$ cat src/rtl/acc_stack_if.sv
// Bus bundle for the accumulator-with-shadow-stack block: control/data in,
// accumulator and stack status out.
interface acc_stack_if #(
  parameter int WIDTH = 5,
  parameter int DEPTH = 4
);
  localparam int CW = $clog2(DEPTH + 1);

  logic             notLoadA;
  logic [2:0]       op;
  logic [WIDTH-1:0] ALU_Result;
  logic             clrErr;
  logic [WIDTH-1:0] A_Result;
  logic             A_Zero;
  logic [CW-1:0]    stackCount;
  logic             stackFull;
  logic             stackEmpty;
  logic             stackErr;

  modport master (
    output notLoadA, op, ALU_Result, clrErr,
    input  A_Result, A_Zero, stackCount, stackFull, stackEmpty, stackErr
  );

  modport slave (
    input  notLoadA, op, ALU_Result, clrErr,
    output A_Result, A_Zero, stackCount, stackFull, stackEmpty, stackErr
  );
endinterface

$ cat src/rtl/acc_stack.sv
// Accumulator register with shift/inc/dec/clear ops and a small LIFO shadow
// stack for saving/restoring it; sticky error flag on stack over/underflow.
module acc_stack #(
  parameter int WIDTH = 5,
  parameter int DEPTH = 4
) (
  input logic        clk,
  input logic        reset,
  acc_stack_if.slave bus
);
  localparam int CW = $clog2(DEPTH + 1);
  localparam int IW = (DEPTH > 1) ? $clog2(DEPTH) : 1;
  localparam logic [CW-1:0] DEPTH_C = CW'(DEPTH);

  typedef enum logic [2:0] {
    OP_LOAD = 3'b000,
    OP_SHL  = 3'b001,
    OP_SHR  = 3'b010,
    OP_INC  = 3'b011,
    OP_DEC  = 3'b100,
    OP_CLR  = 3'b101,
    OP_PUSH = 3'b110,
    OP_POP  = 3'b111
  } op_t;

  logic [WIDTH-1:0] a_reg, a_next;
  logic [CW-1:0]    count_reg, count_next;
  logic             err_reg, err_next;
  logic             err_set;
  logic             push_en;
  logic             full, empty;
  logic [CW-1:0]    count_dec;
  logic [IW-1:0]    push_idx, pop_idx;

  // Entries are not reset; only those below count_reg are ever read back.
  logic [WIDTH-1:0] entry [0:(1<<IW)-1];

  assign full      = (count_reg == DEPTH_C);
  assign empty     = (count_reg == '0);
  assign count_dec = count_reg - CW'(1);
  assign push_idx  = count_reg[IW-1:0];
  assign pop_idx   = count_dec[IW-1:0];

  always_comb begin
    a_next     = a_reg;
    count_next = count_reg;
    err_set    = 1'b0;
    push_en    = 1'b0;
    if (!bus.notLoadA) begin
      case (op_t'(bus.op))
        OP_LOAD: a_next = bus.ALU_Result;
        OP_SHL:  a_next = {a_reg[WIDTH-2:0], 1'b0};
        OP_SHR:  a_next = {1'b0, a_reg[WIDTH-1:1]};
        OP_INC:  a_next = a_reg + WIDTH'(1);
        OP_DEC:  a_next = a_reg - WIDTH'(1);
        OP_CLR:  a_next = '0;
        OP_PUSH: begin
          if (full) begin
            err_set = 1'b1;
          end else begin
            push_en    = 1'b1;
            count_next = count_reg + CW'(1);
          end
        end
        OP_POP: begin
          if (empty) begin
            err_set = 1'b1;
          end else begin
            a_next     = entry[pop_idx];
            count_next = count_dec;
          end
        end
        default: a_next = a_reg;
      endcase
    end
    // A new error wins over a simultaneous clear.
    if (err_set)
      err_next = 1'b1;
    else if (bus.clrErr)
      err_next = 1'b0;
    else
      err_next = err_reg;
  end

  always_ff @(posedge clk or posedge reset) begin
    if (reset) begin
      a_reg     <= '0;
      count_reg <= '0;
      err_reg   <= 1'b0;
    end else begin
      a_reg     <= a_next;
      count_reg <= count_next;
      err_reg   <= err_next;
    end
  end

  always_ff @(posedge clk) begin
    if (push_en)
      entry[push_idx] <= a_reg;
  end

  assign bus.A_Result   = a_reg;
  assign bus.A_Zero     = (a_reg == '0);
  assign bus.stackCount = count_reg;
  assign bus.stackFull  = full;
  assign bus.stackEmpty = empty;
  assign bus.stackErr   = err_reg;
endmodule

$ cat src/flat_wrapper.sv
// flat-port wrapper written by rule: the top's interface ports become plain ports
module acc_stack_flat 
#(
  parameter int WIDTH = 5,
  parameter int DEPTH = 4
)
  (clk, reset, bus_notLoadA, bus_op, bus_ALU_Result, bus_clrErr, bus_A_Result, bus_A_Zero, bus_stackCount, bus_stackFull, bus_stackEmpty, bus_stackErr);
  acc_stack_if #(.WIDTH(WIDTH), .DEPTH(DEPTH)) bus_i ();
  input logic clk;
  input logic reset;
  input wire logic [$bits(bus_i.notLoadA)-1:0] bus_notLoadA;
  input wire logic [$bits(bus_i.op)-1:0] bus_op;
  input wire logic [$bits(bus_i.ALU_Result)-1:0] bus_ALU_Result;
  input wire logic [$bits(bus_i.clrErr)-1:0] bus_clrErr;
  output wire logic [$bits(bus_i.A_Result)-1:0] bus_A_Result;
  output wire logic [$bits(bus_i.A_Zero)-1:0] bus_A_Zero;
  output wire logic [$bits(bus_i.stackCount)-1:0] bus_stackCount;
  output wire logic [$bits(bus_i.stackFull)-1:0] bus_stackFull;
  output wire logic [$bits(bus_i.stackEmpty)-1:0] bus_stackEmpty;
  output wire logic [$bits(bus_i.stackErr)-1:0] bus_stackErr;
  assign bus_i.notLoadA = bus_notLoadA;
  assign bus_i.op = bus_op;
  assign bus_i.ALU_Result = bus_ALU_Result;
  assign bus_i.clrErr = bus_clrErr;
  assign bus_A_Result = bus_i.A_Result;
  assign bus_A_Zero = bus_i.A_Zero;
  assign bus_stackCount = bus_i.stackCount;
  assign bus_stackFull = bus_i.stackFull;
  assign bus_stackEmpty = bus_i.stackEmpty;
  assign bus_stackErr = bus_i.stackErr;
  acc_stack #(.WIDTH(WIDTH), .DEPTH(DEPTH)) u_core (.clk(clk), .reset(reset), .bus(bus_i));
endmodule
$ cat config.mk
export PLATFORM = ihp-sg13g2
export DESIGN_NAME = acc_stack_flat
export DESIGN_NICKNAME = d
export VERILOG_FILES = /design/src/rtl/acc_stack_if.sv /design/src/rtl/acc_stack.sv /design/src/flat_wrapper.sv
export SDC_FILE = /design/constraint.sdc
export NUM_CORES = 1
export LEC_CHECK = 0
export ABC_CLOCK_PERIOD_IN_PS = 2800
export BUFFER_PORTS_ARGS = -buffer_cell sg13g2_buf_2
export CELL_PAD_IN_SITES_DETAIL_PLACEMENT = 1
export CELL_PAD_IN_SITES_GLOBAL_PLACEMENT = 2
export CORE_ASPECT_RATIO = 1.4
export CORE_UTILIZATION = 44
export CTS_BUF_LIST = sg13g2_buf_4 sg13g2_buf_8
export CTS_CLUSTER_SIZE = 6
export DETAILED_ROUTE_END_ITERATION = 8
export GPL_TIMING_DRIVEN = 0
export PLACE_DENSITY = 0.95
export RECOVER_POWER = 50
export SLEW_MARGIN = 40
export SYNTH_ARGS = -nofsm -noshare
export SYNTH_HDL_FRONTEND = slang
export SYNTH_SLANG_ARGS = --single-unit
$ cat constraint.sdc
create_clock -name clk -period 2.8 [get_ports clk]
set_input_delay 0.56 -clock clk [delete_from_list [all_inputs] [get_ports clk]]
set_output_delay 0.56 -clock clk [all_outputs]
set_load 0.005 [all_outputs]
$ cat ihp-sg13g2_excerpts/config.mk
# From ihp-sg13g2/config.mk (excerpt)
# A value set with ?= is a default, which the design's own settings replace.
export DONT_USE_CELLS += \
sg13g2_lgcp_1 \
sg13g2_sighold \
sg13g2_slgcp_1 \
sg13g2_dfrbp_2
export IO_PLACER_V ?= Metal2
export IO_PLACER_H ?= Metal3
export MIN_ROUTING_LAYER    ?= Metal2
export MAX_ROUTING_LAYER    ?= Metal5
$ cat ihp-sg13g2_excerpts/tech.lef
# From ihp-sg13g2/lef/sg13g2_tech.lef (excerpt)
LAYER Metal2
  TYPE ROUTING ;
  DIRECTION VERTICAL ;
  PITCH 0.48 ;
  WIDTH 0.20 ;
END Metal2
LAYER Metal3
  TYPE ROUTING ;
  DIRECTION HORIZONTAL ;
  PITCH 0.42 ;
  WIDTH 0.20 ;
END Metal3
LAYER Metal4
  TYPE ROUTING ;
  DIRECTION VERTICAL ;
  PITCH 0.48 ;
  WIDTH 0.20 ;
END Metal4
LAYER Metal5
  TYPE ROUTING ;
  DIRECTION HORIZONTAL ;
  PITCH 0.42 ;
  WIDTH 0.20 ;
END Metal5
# From ihp-sg13g2/lef/sg13g2_stdcell.lef (excerpt)
SITE CoreSite
  CLASS CORE ;
  SIZE 0.48 BY 3.78 ;
END CoreSite
$ cat ihp-sg13g2_excerpts/setRC.tcl
# From ihp-sg13g2/setRC.tcl (excerpt)
# kohm/um and pF/um, for estimates until the routed wires are extracted.
set_layer_rc -layer Metal2 -resistance 2.53519E-03 -capacitance 1.69121E-04
set_layer_rc -layer Metal3 -resistance 1.54329E-03 -capacitance 1.82832E-04
set_layer_rc -layer Metal4 -resistance 6.31424E-04 -capacitance 1.66454E-04
set_layer_rc -layer Metal5 -resistance 6.84051E-04 -capacitance 8.57431E-05
set_wire_rc -signal -resistance 2.07259E-03 -capacitance 1.73072E-04
set_wire_rc -clock -resistance 2.48603E-03 -capacitance 1.44812E-04
$ cat ihp-sg13g2_excerpts/cells.lib
/* An excerpt, not the whole library; the values are those that the flow read. It holds, for a
   selection of cell families, the type with the most total area after synthesis of the first run.
   Some cells of the worst setup path after layout of the first run are included. Delay tables are
   given for some arcs of that path. Other cells, attributes and tables are omitted. */
/* ihp-sg13g2/lib/sg13g2_stdcell_typ_1p20V_25C.lib */
library (sg13g2_stdcell_typ_1p20V_25C) {
  delay_model : table_lookup;
  capacitive_load_unit (1,pf);
  leakage_power_unit : "1pW";
  time_unit : "1ns";
  voltage_unit : "1V";
  nom_temperature : 25;
  nom_voltage : 1.2;
  operating_conditions (sg13g2_stdcell_typ_1p20V_25C) {
    process : 1;
    temperature : 25;
    voltage : 1.2;
  }
  lu_table_template (TIMING_DELAY_7x7ds1) {
    variable_1 : input_net_transition;
    variable_2 : total_output_net_capacitance;
  }
  cell (sg13g2_a221oi_1) {
    area : 14.5152;
    cell_leakage_power : 157.856;
    pin (Y) {
      direction : "output";
      function : "!((A1*A2)+(B1*B2)+C1)";
      max_capacitance : 0.3;
    }
    pin (A1) {
      direction : "input";
      capacitance : 0.00296655;
      rise_capacitance : 0.00294125;
      fall_capacitance : 0.00299185;
    }
    pin (A2) {
      direction : "input";
      capacitance : 0.00300247;
      rise_capacitance : 0.00305076;
      fall_capacitance : 0.00295419;
    }
    pin (B1) {
      direction : "input";
      capacitance : 0.00292453;
      rise_capacitance : 0.00291621;
      fall_capacitance : 0.00293285;
    }
    pin (B2) {
      direction : "input";
      capacitance : 0.00302059;
      rise_capacitance : 0.00308525;
      fall_capacitance : 0.00295594;
    }
    pin (C1) {
      direction : "input";
      capacitance : 0.0028559;
      rise_capacitance : 0.00293337;
      fall_capacitance : 0.00277843;
    }
  }
  cell (sg13g2_and2_1) {
    area : 9.072;
    cell_leakage_power : 137.61;
    pin (X) {
      direction : "output";
      function : "(A*B)";
      max_capacitance : 0.3;
    }
    pin (A) {
      direction : "input";
      capacitance : 0.00254256;
      rise_capacitance : 0.00254437;
      fall_capacitance : 0.00254074;
    }
    pin (B) {
      direction : "input";
      capacitance : 0.00253612;
      rise_capacitance : 0.0025895;
      fall_capacitance : 0.00248274;
    }
  }
  cell (sg13g2_buf_8) {
    area : 23.5872;
    pin (X) {
      direction : "output";
      function : "A";
      max_capacitance : 2.4;
      timing () {
        related_pin : "A";
        timing_sense : positive_unate;
        timing_type : combinational;
        cell_rise (TIMING_DELAY_7x7ds1) {
          index_1 ("0.0186, 0.0966, 0.174, 0.3294, 0.6408, 1.263, 2.5074");
          index_2 ("0.001, 0.1872, 0.312, 0.5184, 0.864, 1.44, 2.4");
          values ( \
            "0.0558704, 0.128711, 0.172578, 0.244419, 0.365035, 0.565099, 0.898737", \
            "0.0936785, 0.167695, 0.211413, 0.283443, 0.403843, 0.604508, 0.938082", \
            "0.118276, 0.194256, 0.23788, 0.309986, 0.430223, 0.630608, 0.964049", \
            "0.153844, 0.234287, 0.277558, 0.348997, 0.468887, 0.668695, 1.00243", \
            "0.202884, 0.292883, 0.335451, 0.406911, 0.526009, 0.725633, 1.05896", \
            "0.269509, 0.377137, 0.419155, 0.489546, 0.608051, 0.806617, 1.13888", \
            "0.359444, 0.487487, 0.536873, 0.606497, 0.725066, 0.923544, 1.25452" \
          );
        }
      }
    }
    pin (A) {
      direction : "input";
      capacitance : 0.00856578;
      rise_capacitance : 0.00870885;
      fall_capacitance : 0.00842272;
    }
  }
  cell (sg13g2_dfrbpq_1) {
    area : 48.9888;
    cell_leakage_power : 510.516;
    pin (Q) {
      direction : "output";
      function : "IQ";
      max_capacitance : 0.3;
      timing () {
        related_pin : "CLK";
        timing_sense : non_unate;
        timing_type : rising_edge;
        cell_rise (TIMING_DELAY_7x7ds1) {
          index_1 ("0.0186, 0.0966, 0.174, 0.3294, 0.6408, 1.263, 2.5074");
          index_2 ("0.001, 0.0234, 0.039, 0.0648, 0.108, 0.18, 0.3");
          values ( \
            "0.156312, 0.221556, 0.264872, 0.336742, 0.456284, 0.655461, 0.98727", \
            "0.193883, 0.259702, 0.303134, 0.374646, 0.494267, 0.693571, 1.02603", \
            "0.219552, 0.28525, 0.328671, 0.400172, 0.519756, 0.718981, 1.05283", \
            "0.258003, 0.323679, 0.367198, 0.438686, 0.558207, 0.75734, 1.0894", \
            "0.313349, 0.378983, 0.422406, 0.494019, 0.613563, 0.812697, 1.14462", \
            "0.389671, 0.455303, 0.498808, 0.570266, 0.689911, 0.889149, 1.22102", \
            "0.492522, 0.55849, 0.601935, 0.673454, 0.793027, 0.992345, 1.32417" \
          );
        }
      }
    }
    pin (CLK) {
      direction : "input";
      capacitance : 0.00276968;
      rise_capacitance : 0.00296935;
      fall_capacitance : 0.00253673;
    }
    pin (D) {
      direction : "input";
      capacitance : 0.00141962;
      rise_capacitance : 0.00140953;
      fall_capacitance : 0.00142972;
    }
    pin (RESET_B) {
      direction : "input";
      capacitance : 0.00508666;
      rise_capacitance : 0.00509659;
      fall_capacitance : 0.00507838;
    }
    ff (IQ,IQN) {
      clear : "RESET_B'";
      clocked_on : "CLK";
      next_state : "D";
    }
  }
  cell (sg13g2_mux2_1) {
    area : 18.144;
    cell_leakage_power : 246.339;
    pin (X) {
      direction : "output";
      function : "(!S*A0)+(S*A1)";
      max_capacitance : 0.3;
    }
    pin (A0) {
      direction : "input";
      capacitance : 0.00278055;
      rise_capacitance : 0.00282301;
      fall_capacitance : 0.00273808;
    }
    pin (A1) {
      direction : "input";
      capacitance : 0.00288461;
      rise_capacitance : 0.0029269;
      fall_capacitance : 0.00284232;
    }
    pin (S) {
      direction : "input";
      capacitance : 0.00505031;
      rise_capacitance : 0.00509659;
      fall_capacitance : 0.00500403;
    }
  }
  cell (sg13g2_nor2_1) {
    area : 7.2576;
    pin (Y) {
      direction : "output";
      function : "!(A+B)";
      max_capacitance : 0.3;
      timing () {
        related_pin : "B";
        timing_sense : negative_unate;
        timing_type : combinational;
        cell_fall (TIMING_DELAY_7x7ds1) {
          index_1 ("0.0186, 0.0966, 0.174, 0.3294, 0.6408, 1.263, 2.5074");
          index_2 ("0.001, 0.0234, 0.039, 0.0648, 0.108, 0.18, 0.3");
          values ( \
            "0.0219387, 0.0737406, 0.108211, 0.165142, 0.260506, 0.419373, 0.68405", \
            "0.0431965, 0.119781, 0.157191, 0.215366, 0.310773, 0.469518, 0.734276", \
            "0.0545436, 0.154157, 0.198188, 0.261703, 0.359724, 0.518755, 0.783124", \
            "0.0688692, 0.205559, 0.262306, 0.339533, 0.449556, 0.615191, 0.880689", \
            "0.0873237, 0.280785, 0.358076, 0.459941, 0.597672, 0.790102, 1.0737", \
            "0.10902, 0.384406, 0.495475, 0.63532, 0.822689, 1.06863, 1.40788", \
            "0.131103, 0.515321, 0.67762, 0.882984, 1.14255, 1.48329, 1.92656" \
          );
        }
      }
    }
    pin (A) {
      direction : "input";
      capacitance : 0.00304068;
      rise_capacitance : 0.00301218;
      fall_capacitance : 0.00306918;
    }
    pin (B) {
      direction : "input";
      capacitance : 0.00291906;
      rise_capacitance : 0.00299277;
      fall_capacitance : 0.00284534;
    }
  }
  cell (sg13g2_o21ai_1) {
    area : 9.072;
    cell_leakage_power : 126.64;
    pin (Y) {
      direction : "output";
      function : "!((A1+A2)*B1)";
      max_capacitance : 0.3;
    }
    pin (A1) {
      direction : "input";
      capacitance : 0.00337155;
      rise_capacitance : 0.00346418;
      fall_capacitance : 0.00327892;
    }
    pin (A2) {
      direction : "input";
      capacitance : 0.0033406;
      rise_capacitance : 0.00352754;
      fall_capacitance : 0.00315366;
    }
    pin (B1) {
      direction : "input";
      capacitance : 0.00320963;
      rise_capacitance : 0.00329962;
      fall_capacitance : 0.00311964;
    }
  }
}
[Word level (Yosys, flattened, before mapping)]
Memory sizes are Yosys's and may differ from the RTL's.
Index checks and enable logic that the tools add are counted.
Storage, ports and cells
  output and inout port bits: 12
  memory bits (writable): 20
  logic and storage cells: 43
  register bits: 9
  memories: 1
Memories
  u_core.entry: words 4, bits a word 5, rd ports 1, clocked after Yosys merged registers in 0, write ports 1, line acc_stack.sv:36  | logic [WIDTH-1:0] entry [0:(1<<IW)-1];
Cells by class
  reductions and logical operators: 8
  add/subtract/negate cells: 4
  equal/unequal tests: 10
  mux-type cells: 16
  bitwise logic cells: 1
Operators by type and width (count)
  $pmux 5 s7: 1
  $eq 3x3->1 const B: 5
  $mux 1: 10
  $reduce_bool 7->1: 1
  $eq 3x2->1 const B: 2
  $logic_not 3->1: 2
  $mux 3: 2
  $pmux 3 s2: 1
  $add 5x1->5 const B: 1
  $logic_not 5->1: 1
  $mux 5: 1
  $sub 5x1->5 const B: 1
  $ne 2x2->1 const B: 2
  $reduce_and 4->1: 1
  $reduce_bool 2->1: 2
  $add 3x1->3 const B: 1
  $eq 3x1->1 const B: 1
  $reduce_and 3->1: 1
  $sub 3x1->3 const B: 1
  $pmux 1 s2: 1
  $not 1->1: 1

[Depth between registers and ports, before layout]
Gate-level depths: netlist of the first run.
  word-level depth: 6
  depth in mapped cells: 7
  mapped depth without buffers: 5

[Worst setup path before layout of the first run]
No wires, ideal clock.
  path kind: input -> register
  from: in bus_notLoadA
  to: mem u_core.entry[1][3]
  buffers on the path: 0
  arrival: 1.264 ns
  cell stages on the path: 4
  data required time: 2.678 ns
  setup slack: 1.414 ns
  cells stage by stage: nand3b_1 > nand2b_2 > nor3_2 > mux2_1
Between the ends
  cells in the longest elaborated chain, start to end: 3
Ends and longest elaborated chain
  from (decl): line flat_wrapper.sv:11  | input wire logic [$bits(bus_i.notLoadA)-1:0] bus_notLoadA;
  $mux 1: line acc_stack.sv:49  | if (!bus.notLoadA) begin
  $mux 1: line acc_stack.sv:98  | if (push_en)
  $mux 1 (not written as such): line acc_stack.sv:99  | entry[push_idx] <= a_reg;
  to (decl): line acc_stack.sv:36
Every way passes these cells.

[Final worst setup path of the first run]
  from: reg u_core.count_reg[1] (netlist: u_core.bus.stackCount[1])
  to: out bus_stackFull
Between the ends
  cells in the longest elaborated chain, start to end: 1
Ends and longest elaborated chain
  from (decl): line acc_stack.sv:27  | logic [CW-1:0] count_reg, count_next;
  from (signal assigned): line acc_stack.sv:92  | count_reg <= count_next;
  $eq 3x3->1: line acc_stack.sv:38  | assign full = (count_reg == DEPTH_C);
  to (decl): line flat_wrapper.sv:18  | output wire logic [$bits(bus_i.stackFull)-1:0] bus_stackFull;
Every way passes these cells.

[Use of the excerpt's cells after synthesis of the first run]
Instances and area
  dfrbpq_1: count 29, area of all instances 1420.7 um^2
  mux2_1: count 29, area of all instances 526.2 um^2
  o21ai_1: count 11, area of all instances 99.8 um^2
  a221oi_1: count 6, area of all instances 87.1 um^2
  and2_1: count 9, area of all instances 81.6 um^2
  nor2_1: count 8, area of all instances 58.1 um^2
  buf_8: count 1, area of all instances 23.6 um^2
  types not in the excerpt (25): count 87, area of all instances 923.2 um^2
  all cells: count 180, area of all instances 3220.3 um^2

[Worst setup path after layout of the first run, arc by arc]
With extracted wires. A load is pins plus wire; the timer also models wire resistance, so a delay can differ from the table's value at that load.
Launch
  path kind: register -> output
  clock arrival at the launching flip-flop: 0.2219 ns
Arc by arc
  dfrbpq_1: arc CLK->Q, edges rise->rise, wire delay to the input 0.0000 ns, input slew 0.0372 ns, output load 0.0155 pF, arc delay 0.2074 ns
  buf_8: arc A->X, edges rise->rise, wire delay to the input 0.0003 ns, input slew 0.0712 ns, output load 0.0440 pF, arc delay 0.0982 ns
  buf_2: arc A->X, edges rise->rise, wire delay to the input 0.0005 ns, input slew 0.0360 ns, output load 0.0214 pF, arc delay 0.0955 ns
  buf_1: arc A->X, edges rise->rise, wire delay to the input 0.0000 ns, input slew 0.0536 ns, output load 0.0526 pF, arc delay 0.2111 ns
  nor2_1: arc B->Y, edges rise->fall, wire delay to the input 0.0016 ns, input slew 0.2186 ns, output load 0.0071 pF, arc delay 0.0886 ns
  and2_1: arc B->X, edges fall->fall, wire delay to the input 0.0000 ns, input slew 0.0622 ns, output load 0.0036 pF, arc delay 0.0881 ns
  buf_2: arc A->X, edges fall->fall, wire delay to the input 0.0000 ns, input slew 0.0244 ns, output load 0.0074 pF, arc delay 0.0723 ns
End of the path
  arrival: 1.0856 ns
  data required time: 2.2400 ns
  setup slack: 1.1544 ns

==> flow_summary.toml, run 1 <==
[outcome]
status = "finished, final reports clean"

[placed_design]
port_buffers = 22
place_inst = 234
routabilityCongestion = 0.438
pre_cts_ws_ns = 1.00
dp_hpwl_um = 5380

[cts]
tritoncts = "done"
cts.sinks = 29
clk_pin_slew_worst_paths_ns = 0.04
hold_buffers = 0
ctsResizeCount = 0
cts_buffers = 9
post-cts-setup-buffers = 0
cts.htree.levels = 3
cts_buffer_depth = 2
clockRootBuffer = "buf_4"
clk_latency_ns = 0.22

[timing]
final.setup_skew_ns = 0.00556
fin_hold_ws_ns = 0.288
grt_setup_unrepaired = "no"
max_freq_mhz = 608
report.final.slew_viol_count = 0
setup_ws_ns = 1.15
finalSetupViolations = 0
finalCritPeriodShare_pct = 58.8
relSlewSlack_pct = 87.3
fanout_violations = 0
hold_violations = 0
tns_ns = 0
final.min_clock_period_ns = 1.65
worst_pin_slew_ns = 0.319

[routing]
dr.first_iter.drc_count = 101
remaining_drc_errors = 0
ant_nets = 0
wl_per_cell_um = 27.1
route.metal4.wl_um = 211
num_vias = 1525
dr.pass1.iters = 4
wl_metal2_um = 4100
drt-total-wl_um = 6670
avgViaCountPerCell = 6.20
wl_metal3_um = 2360

[finish]
area.growth.synth_to_final_pct = 16.9
insertedDiodeCount = 0
final_cells = 246
drive_gt1_share_pct = 12.6
nNetsFinal = 257

[global_routing]
antenna_found_initial = 0
grt_overflow = 0
grt_pass1_wl_um = 10600
grt_usage_pct = 6.94
grt_pass1_vias = 1571
grt_start_max_net_pins = 9

[floorplanning]
die_w_um = 107
pin_count = 24
num_rows = 26
start_util_pct = 45.5
die_h_um = 136
core_area_um2 = 7080
nWellTaps = 0
die-area_um2 = 14600

[worst_hold_path]
hp-class = "flop to flop"
hold_depth = 2
min_to = "u_core.bus.stackErr$_DFFE_PP0P_"
min_from = "u_core.bus.stackErr$_DFFE_PP0P_"

[setup_path]
timing.rr.end = "u_core.bus.A_Result[2]$_DFFE_PP0P_"
critPathRequiredTime_ns = 2.24
crit_path_start_kind = "flop"
critical_path_class = "flop to output port"
cp_max_fo = 8
r2r_slack_ns = 1.48
worstRegToRegCells = 8
critPathCaptureType = "output port"
startpoint = "u_core.bus.stackCount[1]$_DFFE_PP0P_"
r2r-start = "u_core.bus.stackCount[0]$_DFFE_PP0P_"
arrival_ns = 1.09

[synth]
ys_ff_latch = 29
syn_inst = 180
seq_area_frac_synth_pct = 44.1
synth.distinct_cells = 32
synth_flop_cell = "dfrbpq_1"
synth_area_um2 = 3220
yosys_warnings = 1
avgSynthCellArea_um2 = 17.9

[power]
ir_worst_vdd_v = 0.00301
power_density_nw_per_um2 = 371
fin_total_pwr_mw = 1.40
leakage_nw = 201

[run]
cap_violations = 0
==> metrics by stage <==
stage	cell area, µm²	utilization, %
final	3760	53.2
after floorplan	3360	-
after CTS	3800	53.7
after global placement	3560	50.3
after global routing	3760	53.2
after detailed placement	3650	51.6
==> layout make-up <==
| class | count | area [µm²] |
|---|---|---|
| tie | 20 | 145 |
| timing repair buffer | 35 | 276 |
| multi-input combinational | 127 | 1580 |
| fill | 495 | 3310 |
| clock buffer | 9 | 131 |
| inverter | 7 | 38.1 |
| buffer | 16 | 156 |
| sequential | 29 | 1420 |
| clock inverter | 3 | 16.3 |
==> power by group <==
group | switching [mW] | internal, mW
Clock | 0.104 | 0.120
Sequential | 0.0540 | 0.760
Combinational | 0.168 | 0.190
==> per-layer routing <==
| layer | vias to the layer above | global-route usage [%] | part of all wire [%] |
|---|---|---|---|
| Metal3 | 38 | 8.69 | 35 |
| Metal2 | 707 | 20.4 | 61 |
| Metal4 | 0 | 0 | 3.2 |
| Metal5 | - | 0 | 0 |
| Metal1 | 780 | - | - |
==> how the worst max path moves through the flow <==
stage | endpoint | slack (ns)
5_1_grt | bus_stackFull | 1.06
6_report | bus_stackFull | 1.15
4_1_cts | bus_stackFull | 1.13
3_5_place_dp | u_core.bus.A_Result[2]$_DFFE_PP0P_ | 1.00
3_3_place_gp | u_core.entry[1][4]$_DFFE_PP_ | 1.16
2_1_floorplan | u_core.entry[1][3]$_DFFE_PP_ | 1.41
==> synth_stat cells (6+ instances only) <==
library cell | number | area, µm²
dfrbpq_1 | 29 | 1420
mux2_1 | 29 | 526
o21ai_1 | 11 | 99.8
and2_1 | 9 | 81.6
nor2b_1 | 9 | 81.6
a22oi_1 | 8 | 86.8
nand3_1 | 8 | 72.6
nor2_1 | 8 | 58.1
buf_1 | 7 | 50.8
inv_1 | 7 | 38.1
nand2b_1 | 7 | 63.5
a221oi_1 | 6 | 87.1
==> flip-flops by register name (all words and copies together), names as in the netlist <==
signal / count
u_core.bus.A_Result: 5
u_core.bus.stackErr: 1
u_core.entry: 20
u_core.bus.stackCount: 3
==> layout by cell type (no fill, tap or decap) <==
master,Yosys,final
buf_1,7,31
mux2_1,29,29
dfrbpq_1,29,29
tiehi,1,20
buf_2,5,17
buf_4,3,11
o21ai_1,11,11
inv_1,7,10
nor2b_1,9,10
and2_1,9,9
nor2_1,8,8
nand3_1,8,8
nand2b_1,7,8
a22oi_1,8,8
a221oi_1,6,6
nand2_1,5,5
nor3_1,4,4
or4_1,4,4
a21oi_1,3,3
mux4_1,3,3
or2_1,2,2
and3_1,2,2
nand3b_1,1,1
buf_8,1,1
xor2_1,1,1
nor2_2,1,1
or3_1,1,1
a21o_1,1,1
nor4_1,1,1
nor3_2,1,1
==> worst max-delay path, cell delays in order, from the launching register on <==
cell and delay [ns]:
dfrbpq_1 0.21, buf_8 0.10, buf_2 0.10, buf_1 0.21, nor2_1 0.09, and2_1 0.09
buf_2 0.07
==> cells by family after synthesis <==
logic type	synth area share [%]
AND/OR/NAND/NOR	19.3
multiplexers	19.9
AO/OA/AOI/OAI	9.74
flip-flops	44.1
buffers and inverters	6.25
XOR/XNOR	0.451
other	0.225
No activity file was read; power rests on OpenSTA's default activity.
==> run 2: changes to the inputs <==
--- a/config.mk
+++ b/config.mk
@@ -5,17 +5,18 @@
 export SDC_FILE = /design/constraint.sdc
 export NUM_CORES = 1
 export LEC_CHECK = 0
-export ABC_CLOCK_PERIOD_IN_PS = 2800
+export ABC_AREA = 1
+export ABC_CLOCK_PERIOD_IN_PS = 1500
 export BUFFER_PORTS_ARGS = -buffer_cell sg13g2_buf_2
 export CELL_PAD_IN_SITES_DETAIL_PLACEMENT = 1
 export CELL_PAD_IN_SITES_GLOBAL_PLACEMENT = 2
 export CORE_ASPECT_RATIO = 1.4
-export CORE_UTILIZATION = 44
+export CORE_UTILIZATION = 34
 export CTS_BUF_LIST = sg13g2_buf_4 sg13g2_buf_8
 export CTS_CLUSTER_SIZE = 6
 export DETAILED_ROUTE_END_ITERATION = 8
 export GPL_TIMING_DRIVEN = 0
-export PLACE_DENSITY = 0.95
+export PLACE_DENSITY = 0.87
 export RECOVER_POWER = 50
 export SLEW_MARGIN = 40
 export SYNTH_ARGS = -nofsm -noshare
==> constraint.sdc (replaced) <==
create_clock -name clk -period 1.5 [get_ports clk]
set_input_delay 0.3 -clock clk [delete_from_list [all_inputs] [get_ports clk]]
set_output_delay 0.3 -clock clk [all_outputs]
set_load 0.005 [all_outputs]
==> run 2 against run 1 <==
Compared with the run above: largest cell class is now registers; highest routed layer is now Metal5; via count down 1.9%; combinational power up 72%; wire length down 7.2%; critical path type is now flop to flop; synthesized cell count is 10% higher; first-iteration DRC count shrank 3.0%.
==> flow_summary.toml, run 2 <==
[worst_hold_path]
hold_depth = 2
min_from = "bus_notLoadA"
hp-class = "primary input to flop"
min_to = "u_core.bus.stackErr$_DFFE_PP0P_"

[synth]
yosysMostFrequentCell = "nand2_1"
ys_ff_latch = 29
seq_area_frac_synth_pct = 49.3
synth_top_cell_by_area = "dfrbpq_1"
synth.area.top_cells = "dfrbpq_1, nand2_1, o21ai_1, a22oi_1, nor2_1"
synthTopCellsByCount = "nand2_1, dfrbpq_1, o21ai_1, nor2_1, inv_1"
avgSynthCellArea_um2 = 14.6
synth_area_um2 = 2880
synth.distinct_cells = 23
synth_flop_cell = "dfrbpq_1"
yosys_warnings = 1
syn_inst = 198
synth_top_area_share_pct = 49.3

[timing]
tns_ns = 0
report.final.slew_viol_count = 0
relSlewSlack_pct = 88.4
finalCritPeriodShare_pct = 88.5
setup_ws_ns = 0.173
final.min_clock_period_ns = 1.33
grt_setup_unrepaired = "no"
max_freq_mhz = 753
fanout_violations = 0
final.setup_skew_ns = 0.00394
finalSetupViolations = 0
hold_violations = 0
worst_pin_slew_ns = 0.291

[routing]
wl_per_cell_um = 23.9
dr.first_iter.drc_count = 98
remaining_drc_errors = 0
ant_nets = 0
avgViaCountPerCell = 5.78
num_vias = 1496
drt-total-wl_um = 6190
dr.pass1.iters = 4

[floorplanning]
num_rows = 28
die_w_um = 113
start_util_pct = 35.2
core_area_um2 = 8180
die-area_um2 = 16200
nWellTaps = 0
pin_count = 24
die_h_um = 144

[cts]
cts_buffers = 9
clk_pin_slew_worst_paths_ns = 0.04
clk_latency_ns = 0.22
tritoncts = "done"
cts.htree.levels = 3
cts.sinks = 29
cts_buffer_depth = 2
hold_buffers = 0
clockRootBuffer = "buf_4"

[finish]
area.growth.synth_to_final_pct = 18.3
nNetsFinal = 270
layout_common_cells = "nand2_1, dfrbpq_1, o21ai_1"
insertedDiodeCount = 0
top_register = "u_core.entry"
drive_gt1_share_pct = 14.3
largest_register_ffs = 20
nFillCells = 618
layout_commonest_cell = "nand2_1"

[global_routing]
grt_overflow = 0
grt_start_max_net_pins = 9
grt_pass1_vias = 1519
grt_usage_pct = 5.80
antenna_found_initial = 0
grt_pass1_wl_um = 9760

[setup_path]
r2r-start = "u_core.bus.stackCount[0]$_DFFE_PP0P_"
arrival_ns = 1.41
slowest_stage = "dfrbpq_1"
r2r_slack_ns = 0.17
path_cells = "nor2_2, buf_2, inv_2, nor2b_2, nor4_2, buf_2, nand2_2, buf_1, o21ai_1"
critical_path_class = "flop to flop"
worstRegToRegCells = 9
critPathCaptureType = "flop"
timing.rr.end = "u_core.entry[2][3]$_DFFE_PP_"
cp_max_fo = 8
path_common_cell = "buf_2"
critPathRequiredTime_ns = 1.58
critPathMaxStageDelay_ns = 0.25
crit_path_start_kind = "flop"

[power]
leakage_nw = 284
ir_worst_vdd_v = 0.00499
power_density_nw_per_um2 = 771

[placed_design]
dp_hpwl_um = 4860
port_buffers = 23
routabilityCongestion = 0.436
pre_cts_ws_ns = 0.104

[outcome]
status = "finished, final reports clean"

[run]
cap_violations = 0
## run 2: cell types whose count changed in the layout (fill, tap and decap cells not counted), moves of 6 or more
cell	previous run	this run
nand2_1	5	41
mux2_1	29	0
buf_1	31	14
o21ai_1	11	24
nor2_1	8	19
a21oi_1	3	12
inv_1	10	19
and2_1	9	1
a22oi_1	8	14
nand2_2	0	6
nor2b_1	10	4
## run 2: final cells by class
| cell class | count | area [µm²] | share of cell area [%] |
|---|---|---|---|
| Tie cell | 20 | 145 | 4.26 |
| Multi-Input combinational cell | 150 | 1350 | 39.6 |
| Clock buffer | 9 | 131 | 3.83 |
| Inverter | 18 | 102 | 2.98 |
| Timing Repair Buffer | 30 | 247 | 7.23 |
| Clock inverter | 3 | 16.3 | 0.479 |
| Sequential cell | 29 | 1420 | 41.6 |
## run 2: power by group
part | switching, mW | internal (mW) | total (mW)
Combinational | 0.375 | 0.245 | 0.619
Clock | 0.189 | 0.225 | 0.414
Sequential | 0.143 | 1.45 | 1.60
## run 2: worst max-delay path: cells and delay by family, from the launching register on
family / cells / cell delay [ns]
compound gates: 1 / 0.11
buf+inv: 4 / 0.49
flops: 1 / 0.25
simple gates: 4 / 0.33
## run 2: logic make-up after synthesis
logic type | Yosys count | share of synthesized area [%]
AOI/OAI and AO/OA | 53 | 18.1
xor gates and xnor gates | 4 | 2.01
buffers and inverters | 18 | 3.52
DFF | 29 | 49.3
other | 1 | 0.252
and+or+nand+nor | 93 | 26.8
## run 2: repair_timing
| item | 4_1_cts | 5_1_grt |
|---|---|---|
| setup buffers | 0 | 1 |
| resized for setup | 0 | 1 |
| setup endpoints to repair | 0 | 16 |
## run 2: per-layer routing
metal	up-vias	global-route usage (%)	routed length [µm]
Metal5	-	0	18
Metal4	2	0	225
Metal3	24	7.37	2380
Metal2	670	17.1	3560
Metal1	800	-	-
## run 2: how the worst max path moves through the flow
| stage | from | to | cells past startpoint |
|---|---|---|---|
| 2_1_floorplan | bus_op[1] | u_core.bus.A_Result[3]$_DFFE_PP0P_ | 9 |
| 3_3_place_gp | bus_op[0] | u_core.bus.A_Result[3]$_DFFE_PP0P_ | 10 |
| 3_5_place_dp | u_core.bus.stackCount[0]$_DFFE_PP0P_ | u_core.entry[0][0]$_DFFE_PP_ | 8 |
| 4_1_cts | u_core.bus.stackCount[0]$_DFFE_PP0P_ | u_core.entry[0][1]$_DFFE_PP_ | 8 |
| 5_1_grt | u_core.bus.stackCount[0]$_DFFE_PP0P_ | u_core.entry[1][3]$_DFFE_PP_ | 9 |
| 6_report | u_core.bus.stackCount[0]$_DFFE_PP0P_ | u_core.entry[2][3]$_DFFE_PP_ | 9 |
## run 2: per-stage QoR
stage	cell area (µm²)	instances	hold slack (ns)	util [%]	total power, mW
final	3410	259	0.256	41.7	2.63
after global routing	3410	259	0.223	41.7	2.80
after CTS	3420	258	0.241	41.8	2.67
after detailed placement	3270	246	0.282	40.0	2.25
after global placement	3230	240	0.278	39.5	2.22
after floorplan	3020	217	0.268	-	1.98
==> run 3: changes to the inputs <==
--- a/config.mk
+++ b/config.mk
@@ -6,17 +6,17 @@
 export NUM_CORES = 1
 export LEC_CHECK = 0
 export ABC_AREA = 1
-export ABC_CLOCK_PERIOD_IN_PS = 1500
+export ABC_CLOCK_PERIOD_IN_PS = 1300
 export BUFFER_PORTS_ARGS = -buffer_cell sg13g2_buf_2
 export CELL_PAD_IN_SITES_DETAIL_PLACEMENT = 1
 export CELL_PAD_IN_SITES_GLOBAL_PLACEMENT = 2
 export CORE_ASPECT_RATIO = 1.4
-export CORE_UTILIZATION = 34
+export CORE_UTILIZATION = 37
 export CTS_BUF_LIST = sg13g2_buf_4 sg13g2_buf_8
 export CTS_CLUSTER_SIZE = 6
 export DETAILED_ROUTE_END_ITERATION = 8
 export GPL_TIMING_DRIVEN = 0
-export PLACE_DENSITY = 0.87
+export PLACE_DENSITY = 0.9
 export RECOVER_POWER = 50
 export SLEW_MARGIN = 40
 export SYNTH_ARGS = -nofsm -noshare
==> constraint.sdc (replaced) <==
create_clock -name clk -period 1.3 [get_ports clk]
set_input_delay 0.26 -clock clk [delete_from_list [all_inputs] [get_ports clk]]
set_output_delay 0.26 -clock clk [all_outputs]
set_load 0.005 [all_outputs]
==> run 3 against run 2 <==
Compared with the run above: sequential share of layout area shrank 0.38 points; die area shrank 5.9%; count of clock-buffer cells in the layout is the same; worst setup slack lost 0.049 ns; highest routed layer unchanged; wire length shrank 1.3%; global-route usage grew 0.18 points; hold slack lost 0.038 ns.
==> flow_summary.toml, run 3 (synthesis results as in run 2) <==
[timing]
finalSetupViolations = 0
tns_ns = 0
finalCritPeriodShare_pct = 90.5
final.min_clock_period_ns = 1.18
setup_ws_ns = 0.124
fanout_violations = 0
hold_violations = 0
worst_pin_slew_ns = 0.300
relSlewSlack_pct = 88.0
grt_setup_unrepaired = "no"
max_freq_mhz = 850
fin_hold_ws_ns = 0.219
report.final.slew_viol_count = 0
final.setup_skew_ns = 0.00502

[finish]
insertedDiodeCount = 0
nFillCells = 562
area.growth.synth_to_final_pct = 19.7
top_register = "u_core.entry"
multi_input_area_um2 = 1350
largest_register_ffs = 20
drive_gt1_share_pct = 17.8
final_cells = 259
layout_common_cells = "nand2_1, dfrbpq_1, o21ai_1"
nNetsFinal = 270
seqCellArea_um2 = 1420
layout_commonest_cell = "nand2_1"
fin_util_pct = 45.7

[cts]
cts.htree.levels = 3
clockRootBuffer = "buf_4"
cts_buffers = 9
clk_latency_ns = 0.22
hold_buffers = 0
cts.sinks = 29
tritoncts = "done"
cts_buffer_depth = 2
clk_pin_slew_worst_paths_ns = 0.04

[setup_path]
critPathCaptureType = "flop"
timing.rr.end = "u_core.entry[2][0]$_DFFE_PP_"
r2r_slack_ns = 0.12
r2r-start = "u_core.bus.stackCount[0]$_DFFE_PP0P_"
critPathRequiredTime_ns = 1.38
cp_max_fo = 8
arrival_ns = 1.26
crit_path_start_kind = "flop"
critical_path_class = "flop to flop"
worstRegToRegCells = 9

[power]
ir_worst_vdd_v = 0.00694
leakage_nw = 244
power_density_nw_per_um2 = 884

[routing]
ant_nets = 0
dr.pass1.iters = 4
drt-total-wl_um = 6110
num_vias = 1459
wl_per_cell_um = 23.6
avgViaCountPerCell = 5.63
remaining_drc_errors = 0
dr.first_iter.drc_count = 72

[global_routing]
grt_pass1_vias = 1541
grt_usage_pct = 5.98
antenna_found_initial = 0
grt_start_max_net_pins = 9
grt_overflow = 0
grt_pass1_wl_um = 9680

[placed_design]
routabilityCongestion = 0.483
port_buffers = 23
pre_cts_ws_ns = -0.112
dp_hpwl_um = 4750
place_inst = 246

[floorplanning]
start_util_pct = 38.2
core_area_um2 = 7540
pin_count = 24
die-area_um2 = 15300
num_rows = 27
die_w_um = 110
nWellTaps = 0
die_h_um = 139

[worst_hold_path]
hold_depth = 2
hp-class = "primary input to flop"
min_from = "bus_notLoadA"
min_to = "u_core.bus.stackErr$_DFFE_PP0P_"

[outcome]
status = "finished, final reports clean"

[run]
cap_violations = 0
## run 3: cell count changes in the layout (fill, tap and decap cells not counted)
cell,change
buf_4,+4
dfrbpq_1,-2
nor2b_1,-1
nor2b_2,+1
buf_2,+2
buf_1,-6
dfrbpq_2,+2
## run 3: cell type report
type                    instances  share of cell area, %
tie cells                      20                   4.21
clock buffers                   9                   3.79
multi-input cells             150                   39.2
inverters                      18                   2.94
clock inverters                 3                  0.473
flip-flops and latches         29                   41.3
repair buffers                 30                   8.10
## run 3: power by group
group,internal [mW],switching (mW)
clock network,0.259,0.220
logic,0.300,0.427
registers,1.68,0.162
total,2.24,0.809
## run 3: worst max-delay path by stage
stage	from	slack (ns)	endpoint	cells past startpoint
5_1_grt	u_core.bus.stackCount[0]$_DFFE_PP0P_	0.01	u_core.entry[0][0]$_DFFE_PP_	9
3_3_place_gp	bus_op[0]	0.04	u_core.bus.A_Result[4]$_DFFE_PP0P_	10
6_report	u_core.bus.stackCount[0]$_DFFE_PP0P_	0.12	u_core.entry[2][0]$_DFFE_PP_	9
3_5_place_dp	u_core.bus.stackCount[0]$_DFFE_PP0P_	-0.11	u_core.entry[2][3]$_DFFE_PP_	8
4_1_cts	u_core.bus.stackCount[1]$_DFFE_PP0P_	0.02	u_core.entry[2][3]$_DFFE_PP_	9
2_1_floorplan	u_core.bus.stackCount[0]$_DFFE_PP0P_	0.28	u_core.entry[0][0]$_DFFE_PP_	6
## run 3: metal layers
layer   wire (µm)  vias up  GRT usage [%]  part of all wire, %
Metal1          -      800              -                    -
Metal2       3550      639           16.8                   58
Metal3       2390       18           8.29                   39
Metal4        147        2              0                  2.4
Metal5         29        -              0                 0.47
## run 3: per-stage QoR
| stage | area (µm²) | power (mW) |
|---|---|---|
| global route | 3450 | 3.24 |
| floorplan | 3020 | 2.28 |
| global placement | 3230 | 2.56 |
| CTS | 3440 | 3.08 |
| detailed placement | 3270 | 2.59 |
| finish | 3450 | 3.05 |
## run 3: worst max-delay path: stages, from the launching register on
cell,delay [ns]
dfrbpq_2,0.22
nor2_2,0.06
buf_4,0.10
inv_2,0.04
nor2b_2,0.04
nor4_2,0.13
buf_2,0.14
nand2_2,0.09
buf_4,0.13
o21ai_1,0.09
## run 3: timing repair
action                                 CTS  global route
endpoints found under the hold margin    0             0
setup endpoints to repair               16            17
pin swaps                                1             0
setup buffers                            1             0
gates resized for setup                  5             6
